## config.mk

```make
export PLATFORM = ihp-sg13g2
export DESIGN_NAME = alu_inv_seq
export DESIGN_NICKNAME = d
export VERILOG_FILES = /design/src/rtl/alu_pkg.sv /design/src/rtl/alu_inv_fwd_chk.sv /design/src/rtl/alu_inv_seq.sv
export SDC_FILE = /design/constraint.sdc
export NUM_CORES = 1
export LEC_CHECK = 0
export BUFFER_PORTS_ARGS = -buffer_cell sg13g2_buf_2
export CORE_AREA = 20 20 83 86
export CTS_CLUSTER_SIZE = 6
export DETAILED_ROUTE_END_ITERATION = 10
export DIE_AREA = 0 0 103 106
export HOLD_SLACK_MARGIN = 0.06
export PLACE_DENSITY = 0.81
export SYNTH_ARGS = -nofsm -noshare
export SYNTH_HDL_FRONTEND = slang
export SYNTH_SLANG_ARGS = --single-unit
```

## constraint.sdc

```tcl
create_clock -name clk -period 1.1 [get_ports clk]
set_input_delay 0.22 -clock clk [delete_from_list [all_inputs] [get_ports clk]]
set_output_delay 0.22 -clock clk [all_outputs]
set_load 0.05 [all_outputs]
```

## src/rtl/alu_pkg.sv

```systemverilog
// Shared constants and state type for the 7-bit ALU inverse unit.
// Optional self-check hardware is enabled by ALU_INV_CHECK_EN.
package alu_pkg;
  localparam int ALU_W = 7;
  localparam int ALU_SH_W = 3;
  localparam logic [1:0] OP_NOT = 2'b00;
  localparam logic [1:0] OP_ROR = 2'b01;
  typedef enum logic [1:0] {
    IDLE,
    ROT,
    DONE
  } state_t;
endpackage

```

## src/rtl/alu_inv_fwd_chk.sv

```systemverilog
// Forward NOT/ROR re-application and compare against the captured result.
// Only instantiated when ALU_INV_CHECK_EN is defined.
module alu_inv_fwd_chk
  import alu_pkg::*;
#(
  parameter int W = ALU_W,
  parameter int SH_W = ALU_SH_W
) (
  input  logic [W-1:0]    a,
  input  logic [W-1:0]    r,
  input  logic [SH_W-1:0] n,
  input  logic [1:0]      op,
  output logic            err
);

  logic [W-1:0] fwd;
  logic         bad;

  // re-apply the forward op; an invalid op always flags an error
  always_comb begin
    fwd = '0;
    bad = 1'b1;
    unique case (1'b1)
      op == OP_NOT: begin
        fwd = ~a;
        bad = 1'b0;
      end
      op == OP_ROR: begin
        fwd = a;
        for (int i = 0; i < W - 1; i++) begin
          if (i < int'(n)) begin
            fwd = {fwd[0], fwd[W-1:1]};
          end
        end
        bad = 1'b0;
      end
      default: begin
        fwd = '0;
        bad = 1'b1;
      end
    endcase
    err = bad | (fwd != r);
  end

endmodule

```

## src/rtl/alu_inv_seq.sv

```systemverilog
// Sequential inverse unit: recovers operand A from an ALU NOT/ROR result.
// Define ALU_INV_CHECK_EN to add the registered chk_err self-check output.
module alu_inv_seq
  import alu_pkg::*;
#(
  parameter int W = ALU_W,
  parameter int SH_W = ALU_SH_W
) (
  input  logic            clk,
  input  logic            rst_n,
  input  logic            in_valid,
  output logic            in_ready,
  input  logic [W-1:0]    in_r,
  input  logic [SH_W-1:0] in_b,
  input  logic [1:0]      in_op,
  output logic            out_valid,
  input  logic            out_ready,
  output logic [W-1:0]    out_a,
  output logic            out_cf,
  output logic            out_sf,
`ifdef ALU_INV_CHECK_EN
  output logic            out_zf,
  output logic            chk_err
`else
  output logic            out_zf
`endif
);

  state_t         state;
  state_t         state_nx;
  logic [W-1:0]    work;
  logic [SH_W-1:0] cnt;
  logic [SH_W-1:0] n;
  logic [W-1:0]    rot;
  logic [W-1:0]    a_nx;
  logic            cf_nx;
  logic            ld;
  logic            acc;
  logic            is_ror;

  assign in_ready  = (state == IDLE);
  assign out_valid = (state == DONE);
  assign acc       = in_valid & in_ready;
  assign n         = SH_W'(int'(in_b) % W);
  assign rot       = {work[W-2:0], work[W-1]};
  assign is_ror    = (in_op == OP_ROR);

  // next state and the value to load into the result registers
  always_comb begin
    state_nx = state;
    a_nx     = out_a;
    cf_nx    = out_cf;
    ld       = 1'b0;
    unique case (state)
      IDLE: begin
        if (acc) begin
          unique case (1'b1)
            in_op == OP_NOT: begin
              a_nx     = ~in_r;
              cf_nx    = 1'b0;
              ld       = 1'b1;
              state_nx = DONE;
            end
            is_ror && (n == '0): begin
              a_nx     = in_r;
              cf_nx    = 1'b0;
              ld       = 1'b1;
              state_nx = DONE;
            end
            is_ror && (n != '0): begin
              state_nx = ROT;
            end
            default: begin
              a_nx     = '0;
              cf_nx    = 1'b0;
              ld       = 1'b1;
              state_nx = DONE;
            end
          endcase
        end
      end
      ROT: begin
        if (cnt == SH_W'(1)) begin
          a_nx     = rot;
          cf_nx    = rot[0];
          ld       = 1'b1;
          state_nx = DONE;
        end
      end
      DONE: begin
        if (out_ready) begin
          state_nx = IDLE;
        end
      end
      default: state_nx = IDLE;
    endcase
  end

  // state register
  always_ff @(posedge clk or negedge rst_n) begin
    if (!rst_n) begin
      state <= IDLE;
    end else begin
      state <= state_nx;
    end
  end

  // rotate working register and step counter
  always_ff @(posedge clk or negedge rst_n) begin
    if (!rst_n) begin
      work <= '0;
      cnt  <= '0;
    end else if (acc) begin
      work <= in_r;
      cnt  <= n;
    end else if (state == ROT) begin
      work <= rot;
      cnt  <= cnt - SH_W'(1);
    end
  end

  // result and flags are loaded together
  always_ff @(posedge clk or negedge rst_n) begin
    if (!rst_n) begin
      out_a  <= '0;
      out_cf <= 1'b0;
      out_sf <= 1'b0;
      out_zf <= 1'b1;
    end else if (ld) begin
      out_a  <= a_nx;
      out_cf <= cf_nx;
      out_sf <= a_nx[W-1];
      out_zf <= ~|a_nx;
    end
  end

`ifdef ALU_INV_CHECK_EN
  logic [W-1:0]    r_q;
  logic [SH_W-1:0] n_q;
  logic [1:0]      op_q;
  logic [W-1:0]    chk_r;
  logic [SH_W-1:0] chk_n;
  logic [1:0]      chk_op;
  logic            err;

  assign chk_r  = in_ready ? in_r : r_q;
  assign chk_n  = in_ready ? n : n_q;
  assign chk_op = in_ready ? in_op : op_q;

  // capture the request so the check can run at the final rotate
  always_ff @(posedge clk or negedge rst_n) begin
    if (!rst_n) begin
      r_q  <= '0;
      n_q  <= '0;
      op_q <= '0;
    end else if (acc) begin
      r_q  <= in_r;
      n_q  <= n;
      op_q <= in_op;
    end
  end

  alu_inv_fwd_chk #(
    .W    (W),
    .SH_W (SH_W)
  ) u_chk (
    .a   (a_nx),
    .r   (chk_r),
    .n   (chk_n),
    .op  (chk_op),
    .err (err)
  );

  // check flag is registered alongside the result
  always_ff @(posedge clk or negedge rst_n) begin
    if (!rst_n) begin
      chk_err <= 1'b0;
    end else if (ld) begin
      chk_err <= err;
    end
  end
`endif

endmodule

```

==> Yosys cells after proc, flatten, opt, wreduce, memory -nomap -nowiden <==
Cells that the tools add are included.
{ "totals": {"reg_bits": 22, "in_bits": 16} }
{ "classes": {"add_sub_neg": 1, "n_div": 1, "n_eq_ne": 8, "mux": 21, "bitwise": 2, "n_reduce_logical": 12} }
{ "op_table": {"columns": ["operator", "n"], "rows": [
  ["$mod A4 B4 Y32 const B", 1],
  ["$mux W7", 4],
  ["$pmux W7 S3", 1],
  ["$pmux W7 S2", 1],
  ["$mux W2", 4],
  ["$not A7 Y7", 1],
  ["$reduce_or A7 Y1", 1],
  ["$mux W1", 6],
  ["$mux W3", 2],
  ["$pmux W2 S3", 1],
  ["$reduce_and A5 Y1", 1],
  ["$eq A2 B1 Y1 const B", 2],
  ["$logic_not A2 Y1", 2],
  ["$ne A2 B1 Y1 const B", 2],
  ["$ne A2 B2 Y1 const B", 2],
  ["$pmux W1 S2", 2],
  ["$reduce_bool A2 Y1", 2],
  ["$eq A3 B1 Y1 const B", 1],
  ["$logic_not A3 Y1", 1],
  ["$reduce_and A3 Y1", 1],
  ["$reduce_bool A3 Y1", 1],
  ["$sub A3 B1 Y3 const B", 1],
  ["$eq A2 B2 Y1 const B", 1],
  ["$logic_and A1 B1 Y1", 2],
  ["other kinds (2)", 2]
]} }

==> Depth between registers and ports, before layout <==
Gate-level depths: netlist of run 1.
{ "logic_depth": {"word_depth": 8, "depth_mapped": 7, "depth_no_buf": 6} }

==> Least setup slack after synthesis of run 1 <==
OpenSTA, ideal clock, no wires.
{ "synth_path": {"kind": "reg2reg", "start": "register state[1]", "end": "register state[1]", "arrival_time_ns": 0.943, "path_slack_ns": 0.037, "path_stages_with_launch": 5, "period_less_slack_ns": 1.063, "path_cell_list": "dfrbpq_1 > buf_1 > nor2b_1 > nand2b_1 > nand2_1"} }
{ "synth_lines": {"columns": ["item", "line", "source"], "rows": [
  ["start: declaration", "alu_inv_seq.sv:29", "state_t state;"],
  ["start signal: assignment", "alu_inv_seq.sv:104", "state <= state_nx;"],
  ["$eq A2 B2 Y1 *", null, null],
  ["named net out_valid", "alu_inv_seq.sv:16", "output logic out_valid,"],
  ["$ne A2 B1 Y1 (no line)", null, null],
  ["$reduce_and A3 Y1 (no line)", null, null]
]} }
Mark *: on every way through the listed nets, which the timed path passes. The rest lies on a longest branch.
A chain may end at the register's enable or synchronous reset.

==> Worst setup path in the final report of run 1 <==
{ "layout_path": {"start": "register state[1]", "end": "output out_valid"} }
{ "layout_between": {"elab_chain_len": 1} }
{ "layout_rtl": {"columns": ["item", "line", "source"], "rows": [
  ["$eq A2 B2 Y1", "alu_inv_seq.sv:42", "assign out_valid = (state == DONE);"],
  ["end: declaration", "alu_inv_seq.sv:16", null]
]} }
Every way passes these cells.

==> results of run 1 <==
metrics by stage:
| step | instances | setup WS (ps) | util, % | hold WS (ps) |
|---|---|---|---|---|
| 2_1_floorplan | 127 | 37.4 | - | 317 |
| 3_3_place_gp | 174 | -18.9 | 64.3 | 274 |
| 3_5_place_dp | 174 | -59.9 | 64.3 | 282 |
| 4_1_cts | 189 | 0.266 | 68.4 | 210 |
| 5_1_grt | 194 | -48.6 | 72.6 | 190 |
| 6_report | 194 | 10.1 | 72.6 | 198 |
worst register-to-register path: stages, from the launching register on:
cell and delay (ps):
dfrbpq_1 220, nand2b_2 130, nor2_1 60, a221oi_1 200, buf_2 160, buf_8 90
nand2_2 50, nand2_1 30
placed cells by master, fill, tap and decap left out, drive strengths merged, types with 4 or more instances in the layout:
master / n
a22oi: 18
dfrbpq: 21
inv: 9
o21ai: 9
nand2: 19
nand2b: 4
buf: 71
a221oi: 8
a21oi: 7
nor3: 4
nor2: 11
path summary, 6_finish.rpt:
path	to	slack, ps	depth (start not counted)
hold reg to reg	out_a[4]	290	2
hold / removal	state[1]	200	3
setup reg to reg	out_a[2]	30	7
min in group asynchronous	work[3]	240	1
max in group asynchronous	out_a[4]	630	2
setup / recovery	out_valid	10	4
cell usage after synthesis (2+ instances only):
cell type  instances
a21oi_1            7
a221oi_1           8
a22oi_1           18
and4_1             2
buf_1              4
buf_4              2
dfrbpq_1          21
inv_1              5
nand2_1           19
nand2b_1           3
nor2_1            10
nor2b_1            2
nor3_1             3
o21ai_1            9
xnor2_1            2
logic make-up (layout without fill, tap and decap cells):
group | after synthesis | count (layout) | share of synthesized area (%)
flip-flops | 21 | 21 | 50.1
AO/OA/AOI/OAI | 42 | 42 | 22.3
XOR/XNOR | 2 | 2 | 1.42
AND/OR/NAND/NOR | 49 | 49 | 21.2
buffers and inverters | 13 | 80 | 4.95
cell type report:
| class | count | area, µm² | area share (%) |
|---|---|---|---|
| Clock buffer | 5 | 45.4 | 1.65 |
| Sequential cell | 21 | 1030 | 37.7 |
| Clock inverter | 3 | 16.3 | 0.596 |
| Multi-Input combinational cell | 93 | 982 | 35.8 |
| Inverter | 6 | 34.5 | 1.26 |
| Timing Repair Buffer | 66 | 631 | 23.0 |
power by group through the flow:
| stage | Combinational, mW | Sequential, mW | Clock (mW) |
|---|---|---|---|
| finish | 1.44 | 1.71 | 0.276 |
| global route | 1.54 | 1.73 | 0.308 |
| CTS | 1.25 | 1.69 | 0.275 |
| detailed placement | 1.14 | 1.71 | 0 |
| global placement | 1.10 | 1.69 | 0 |
| floorplan | 0.595 | 1.85 | 0 |
state kept, by name, summed over array words and instances (netlist names):
name,count
cnt,3
out_cf,1
state,2
out_a,7
work,7
out_zf,1
routing by layer:
metal   vias to the layer above  track usage, %  routed length, µm  share of wire, %
Metal1                      614               -                  -                 -
Metal2                      567            19.4               2760                53
Metal3                       80            8.72               1960                38
Metal4                        0           0.230                441               8.5
Metal5                        -               0                  0                 0
repair_timing:
item                       4_1_cts  5_1_grt
resized for setup                7       24
pin swaps                        7       13
setup endpoints to repair        2       11
setup buffers                    8        6
==> metrics.txt, run 1 <==
RSZ-0062 raised after global routing=true; Cell variety after synth=27; critical path launch point=state[1]; I/O pin count=28; sequential share of the synthesized area=50.1%; register bit total from synthesis=21; Synth top area share=between 50 and 60%; total power=3.43 mW; CTS tree=done; drt via density=6.50; drt drc=0; hold-fix buffers at CTS=0; initial antenna violation count=0; Die Height=106 µm; via count=1261; Critical Path Sink Type=output port; overall routed net length=just over 5000 µm; number of global-route vias before repair=~1200; sequential share of power=50.0%; P_leak=83.2 nW; CTS sink cnt=21; Post-DRT Antenna Nets=0; buffers added on ports=27; CP peak stage delay=roughly 220 ps; H-tree levels=2; GR Overflow Total=0; most frequent CP cell=buf_8; Die X=approximately 100 µm; routability cong.=0.502; CP Buf/Inv Count=3; n_diodes=0; highest ir drop seen on vdd=0.0116 V; CP max-delay cell=dfrbpq_2; Cell Area, Placed=2430 µm²; Initial Util=between 50% and 60%; final hold vios=0; CP max FO=6; synth warn=1; Achievable Freq=0.917 GHz; die area=10900 µm²; 1st-iter DRT viols=131; total core area=3770 µm²; synthesis-to-layout area growth=33.6%; largest net degree at the start of global routing=9; synthesized cell area=2050 µm²; wire length per cell=26.6 µm; first-pass GRT wire length=7780 µm; worst min path class=in2reg; Tmin final=1090 ps; worst path cell trace=buf_2, buf_8, nor2b_2, buf_8; fin area=2740 µm²; well tap count=0; switch share=35.7%; row count=16; Post-DP HPWL=3650 µm; Comb power frac=41.9%; post-synthesis net count=143; CTS clock-pin slew for the worst setup and hold paths=~80 ps; Layout fillers=184; post-synth top area cell=dfrbpq_1; TNS Setup=0 ps; 1st-pass router iterations=4; status=complete, no violations; critical path arrival=a little under 900 ps; Hold Path Origin=out_ready; CP top delay family=buffers and inverters; internal power=between 2 and 2.5 mW; Worst-Margin Slew=199 ps; Main synth FF type=dfrbpq_1; cts bufs inserted=5; CP required=about 880 ps; Tot GR Track Use=~6.7%; final worst-path cycle share=between 90% and 100%; Startpoint Class=flop; Max Transition Viols Final=0; worst r2r src=cnt[1]; fin nets=209; Clock power frac=approximately 8.1%; Cells after Synth=approximately 130; Net Sw Power=between 1 and 1.5 mW; Power Density=1250 nW/µm²; Max clock buf depth=2; slew margin rel.=roughly 90%; clock latency on the worst-skew pair=roughly 210 ps; Setup CP Type=reg2out; share of cells above drive strength 1=34.0%; max_cap viols=0; Worst Skew=17.7 ps; max-fanout violation count=0; CTS root buffer=buf_2; Synth area leaders=dfrbpq_1 (50%), a22oi_1 (9.5%), nand2_1 (6.7%); syn_area_per_cell=16.2 µm²; Final setup violation count=0
Note: power is estimated with default switching activity, not from simulation.
==> run 2, diff against run 1 <==
- SETUP_SLACK_MARGIN: default -> 0.1
- SLEW_MARGIN: default -> 5
==> run 2 against run 1 <==
Critical path depth up 3. Via count down 7.7%. Sequential share of layout area up 2.2 points. Critical endpoint is now out_zf. Largest cell class unchanged.
==> metrics.txt, run 2 (synthesis gave the netlist of run 1 again) <==
Power Density=1240 nW/µm² (was 1250 nW/µm²); CP Buf/Inv Count=1 (was 3); Tot GR Track Use=5.98% (was 6.68%); most frequent cells in the layout=buf_2 (36), buf_1 (20), a22oi_1 (18), dfrbpq_1 (18), nand2_1 (16) (was buf_2 (36), buf_1 (28), dfrbpq_1 (19), a22oi_1 (18)); buffers added on ports=27 (unchanged); I/O pin count=28 (unchanged); drt drc=0 (unchanged); first-pass GRT wire length=7080 µm (was 7780 µm); slew margin rel.=90.6% (was 92.1%); Metal2 Wirelength=2350 µm (was 2760 µm); H-tree levels=2 (unchanged); Worst-Margin Slew=236 ps (was 199 ps); routing usage on Metal4=0% (was 0.230%); die area=10900 µm² (unchanged); CP required=1170 ps (was 880 ps); P_leak=89.9 nW (was 83.2 nW); Tmin final=1090 ps (about the same); Metal2 usage=16.8% (was 19.4%); cts bufs inserted=5 (unchanged); synthesis-to-layout area growth=26.4% (was 33.6%); via count=1164 (was 1261); total core area=3770 µm² (unchanged); Metal4 Wirelength=224 µm (was 441 µm); Max Transition Viols Final=0 (unchanged); RSZ-0062 raised after global routing=true (unchanged); Initial Util=54.4% (unchanged); Max clock buf depth=2 (unchanged); TNS Setup=0 ps (unchanged); biggest regs=out_a x7, work x7, cnt x3 (unchanged); max_cap viols=0 (unchanged); Critical Path Sink Type=flop (was output port); worst path cell trace=or2_2, or4_1, buf_8, nor2_1, a221oi_1, and4_1, a22oi_1 (was buf_2, buf_8, nor2b_2, buf_8); drt via density=6.40 (was 6.50); final hold vios=0 (unchanged); hold-fix buffers at CTS=0 (unchanged); 1st-iter DRT viols=76 (was 131); wire length per cell=24.3 µm (was 26.6 µm); n_diodes=0 (unchanged); Post-DRT Antenna Nets=0 (unchanged); CTS tree=done (unchanged); highest ir drop seen on vdd=0.00818 V (was 0.0116 V); area occupied by multi-input gates=965 µm² (was 982 µm²); largest net degree at the start of global routing=9 (unchanged); Startpoint Class=flop (unchanged); routability cong.=0.532 (was 0.502); Die X=103 µm (unchanged); CTS sink cnt=21 (unchanged); Setup WS pre-CTS=-61.4 ps (was -59.9 ps); CTS root buffer=buf_2 (unchanged); Die Height=106 µm (unchanged); initial antenna violation count=0 (unchanged); CTS clock-pin slew for the worst setup and hold paths=70 ps (was 80 ps); Metal3 Track Usage GR=8.39% (was 8.72%); final worst-path cycle share=99.5% (was 99.1%); GR Overflow Total=0 (unchanged); worst min path class=in2reg (unchanged); Layout fillers=188 (was 184); fin nets=197 (was 209); 1st-pass router iterations=4 (unchanged); Achievable Freq=0.914 GHz (was 0.917 GHz); Setup CP Type=reg2reg (was reg2out); CP max FO=7 (was 6); CP peak stage delay=210 ps (was 220 ps); number of global-route vias before repair=1100 (was 1161); row count=16 (unchanged); well tap count=0 (unchanged); Post-DP HPWL=3440 µm (was 3650 µm); Final setup violation count=0 (unchanged); Seq. cell area=1030 µm² (about the same); Routed Metal3 length=1830 µm (was 1960 µm); critical path arrival=1170 ps (was 870 ps); commonest non-fill, non-tap cell in the layout=buf_2 (unchanged); CP top delay family=simple AND/OR/NAND/NOR gates (was buffers and inverters); setup ws final=5.40 ps (was 10.1 ps); share of cells above drive strength 1=33.5% (was 34.0%); clock latency on the worst-skew pair=200 ps (was 210 ps); status=complete, no violations (unchanged); most used routing layer=Metal2 (unchanged); max-fanout violation count=0 (unchanged); CP max-delay cell=dfrbpq_2 (unchanged); overall routed net length=4430 µm (was 5170 µm); Worst Skew=14.0 ps (was 17.7 ps)
[run 2: cell types whose count changed in the layout (fill, tap and decap cells not counted), sizes merged]
cell	previous run	this run
buf	71	59
[run 2: layout make-up]
cell class	instances	share of cell area [%]
Sequential cell	21	39.9
Multi-Input combinational cell	93	37.2
Timing Repair Buffer	54	19.2
Clock buffer	5	1.75
Inverter	6	1.40
Clock inverter	3	0.629
[run 2: where the power goes]
part | total (mW) | internal, mW | switching [mW]
sequential | 1.69 | 1.51 | 0.179
combinational | 1.24 | 0.465 | 0.776
clock | 0.270 | 0.0992 | 0.171
[run 2: final timing paths]
kind / startpoint / slack (ps) / depth (start not counted) / end
worst max-delay path: state[0] / 5 / 7 / out_zf
worst min-delay path: out_ready / 210 / 3 / state[1]
worst max register to register: state[0] / 5 / 7 / out_zf
worst min register to register: out_a[5] / 290 / 2 / out_a[5]
max in group asynchronous: rst_n / 630 / 2 / out_a[1]
min in group asynchronous: rst_n / 250 / 1 / work[0]
[run 2: tightest hold or removal path, stage by stage]
cell	delay, ps
buf_2	50
nand2b_1	60
nand2_1	50
[run 2: stage by stage]
step           hold slack [ps]  util [%]  std cells  power (mW)  instance area (µm²)
2_1_floorplan              317         -        127        2.45                 2060
3_3_place_gp               275      63.1        167        2.78                 2380
3_5_place_dp               280      63.1        167        2.82                 2380
4_1_cts                    200      67.2        180        3.17                 2530
5_1_grt                    192      68.8        182        3.36                 2590
6_report                   209      68.8        182        3.21                 2590
[run 2: what timing repair did]
item	in CTS	in global routing
endpoints found under the setup margin	10	19
pin swaps	8	8
setup buffers	5	2
resized for setup	9	12
[run 2: routing by layer]
metal   up-vias  share of wire (%)
Metal5        -               0.68
Metal4        4                5.1
Metal3       57                 41
Metal2      514                 53
Metal1      589                  -
==> run 3, diff against run 2 <==
- clock period: 1.1 -> 1.2 ns (I/O delays scaled with it)
==> run 3 against run 2 <==
Die area stayed put. Routed wire length increased by 0.79%. Worst setup slack gained 72 ps. Sequential power shrank 8%. Cell count fell by 3.8%. First-iteration DRC count increased by 47%. Worst hold slack better by 24 ps. Combinational power is 10% lower. Power decreased by 9.5%. Design area decreased by 2.0%. Largest power group unchanged.
==> metrics.txt, run 3 (synthesis gave the netlist of run 1 again) <==
Tmin final=1120 ps (was 1090 ps); Seq. cell area=1030 µm² (about the same); share of cells above drive strength 1=33.1% (was 33.5%); CP max-delay cell=or4_1 (was dfrbpq_2); worst min path class=in2reg (unchanged); Die X=103 µm (unchanged); Critical Path Sink Type=flop (unchanged); critical path arrival=1190 ps (was 1170 ps); Die Height=106 µm (unchanged); fin area=2540 µm² (was 2590 µm²); row count=16 (unchanged); commonest non-fill, non-tap cell in the layout=buf_2 (unchanged); Metal2 Wirelength=2320 µm (was 2350 µm); Reg2Reg Setup Slack=80 ps (was 5 ps); 1st-iter DRT viols=112 (was 76); worst r2r dst=out_zf (unchanged); buffers added on ports=27 (unchanged); CP top delay family=simple AND/OR/NAND/NOR gates (unchanged); CP peak stage delay=220 ps (was 210 ps); highest ir drop seen on vdd=0.0155 V (was 0.00818 V); most frequent cells in the layout=buf_2 (36), dfrbpq_1 (20), nand2_1 (19), a22oi_1 (18), buf_1 (13) (was buf_2 (36), buf_1 (20), a22oi_1 (18), dfrbpq_1 (18), nand2_1 (16)); CP required=1270 ps (was 1170 ps); initial antenna violation count=0 (unchanged); GR Overflow Total=0 (unchanged); 1st-pass router iterations=4 (unchanged); status=complete, no violations (unchanged); Routed Metal3 length=1780 µm (was 1830 µm); cts bufs inserted=5 (unchanged); Setup WS pre-CTS=-10.7 ps (was -61.4 ps); TNS Setup=0 ps (unchanged); Layout fillers=178 (was 188); Metal4 Wirelength=365 µm (was 224 µm); hold-fix buffers at CTS=0 (unchanged); CP Buf/Inv Count=1 (unchanged); Startpoint Class=flop (unchanged); H-tree levels=2 (unchanged); CTS sink cnt=21 (unchanged); area occupied by multi-input gates=971 µm² (was 965 µm²); Cell Area, Placed=2320 µm² (was 2380 µm²); synthesis-to-layout area growth=24.0% (was 26.4%); Worst Skew=11.5 ps (was 14.0 ps); worst hold margin=233 ps (was 209 ps); Post-DRT Antenna Nets=0 (unchanged); slew margin rel.=91.3% (was 90.6%); clock latency on the worst-skew pair=200 ps (about the same); Worst-Margin Slew=217 ps (was 236 ps); n_diodes=0 (unchanged); Achievable Freq=0.891 GHz (was 0.914 GHz); Final setup violation count=0 (unchanged); routability cong.=0.488 (was 0.532); Setup CP Type=reg2reg (unchanged); worst path cell trace=or2_2, or4_1, buf_8, nor2_2, a221oi_1, and4_1, a22oi_1 (was or2_2, or4_1, buf_8, nor2_1, a221oi_1, and4_1, a22oi_1); setup ws final=77.9 ps (was 5.40 ps); CTS clock-pin slew for the worst setup and hold paths=70 ps (about the same); CTS tree=done (unchanged); overall routed net length=4470 µm (was 4430 µm); worst r2r src=state[0] (unchanged); total core area=3770 µm² (unchanged); drt drc=0 (unchanged); total power=2.90 mW (was 3.21 mW); I/O pin count=28 (unchanged); number of global-route vias before repair=1136 (was 1100); Max Transition Viols Final=0 (unchanged); worst-case reg-to-reg path depth=7 (unchanged); fin nets=190 (was 197); final hold vios=0 (unchanged); Tot GR Track Use=5.93% (was 5.98%); critical path launch point=state[0] (unchanged); wire length per cell=25.5 µm (was 24.3 µm); RSZ-0062 raised after global routing=true (unchanged); final worst-path cycle share=93.5% (was 99.5%); CTS root buffer=buf_2 (unchanged); drt via density=6.54 (was 6.40); Max clock buf depth=2 (unchanged); CP max FO=7 (unchanged); die area=10900 µm² (unchanged); P_leak=94.1 nW (was 89.9 nW); worst setup path endpoint=out_zf (unchanged); Post-DP HPWL=3520 µm (was 3440 µm); biggest regs=out_a x7, work x7, cnt x3 (unchanged); Initial Util=54.4% (unchanged); first-pass GRT wire length=6920 µm (was 7080 µm); via count=1144 (was 1164); Power Density=1140 nW/µm² (was 1240 nW/µm²); max-fanout violation count=0 (unchanged); well tap count=0 (unchanged); largest net degree at the start of global routing=9 (unchanged); instance count on the critical path=7 (unchanged); max_cap viols=0 (unchanged)
run 3: cell count changes in the layout (fill, tap and decap cells not counted):
cell and change:
inv_2 -1, buf_1 -7, nor3_2 +1, nor3_1 -1
a21oi_2 +1, nor2_2 +1, nand2_1 +3, dfrbpq_2 -2
a21oi_1 -1, dfrbpq_1 +2, inv_1 +1, nand2_2 -3
nor2_1 -1
run 3: area by class of cell:
cell class | count | area share (%)
Clock buffer | 5 | 1.78
Timing Repair Buffer | 47 | 17.5
Inverter | 6 | 1.36
Sequential cell | 21 | 40.5
Multi-Input combinational cell | 93 | 38.2
Clock inverter | 3 | 0.642
run 3: through the flow:
step	util, %	std cells
final	67.4	175
after global routing	67.4	175
after CTS	63.9	168
after detailed placement	61.4	159
after global placement	61.4	159
after floorplan	-	127
run 3: worst min path at each step:
stage | endpoint | startpoint | slack [ps] | depth (start not counted)
after global routing | state[1] | out_ready | 220 | 3
final | state[1] | out_ready | 230 | 3
after CTS | state[1] | out_ready | 230 | 3
after floorplan | work[5] | work[4] | 320 | 2
after detailed placement | out_a[5] | out_a[5] | 280 | 2
after global placement | out_a[2] | out_a[2] | 280 | 2
run 3: repair_timing:
item,in CTS,in global routing
setup endpoints to repair,6,12
gates resized for setup,2,17
pin swaps,1,9
setup buffers,1,7
run 3: tightest hold or removal path: stages:
cell	delay [ps]
buf_2	50
nand2b_1	60
nand2_1	50
run 3: metal layers:
metal / GRT usage [%] / vias to the layer above / part of all wire (%)
Metal1: - / 574 / -
Metal4: 0.690 / 0 / 8.2
Metal2: 15.8 / 512 / 52
Metal3: 8.49 / 58 / 40
Metal5: 0 / - / 0
run 3: power by group:
group | internal [mW] | switching, mW
Clock | 0.0907 | 0.151
Sequential | 1.38 | 0.168
Combinational | 0.412 | 0.697
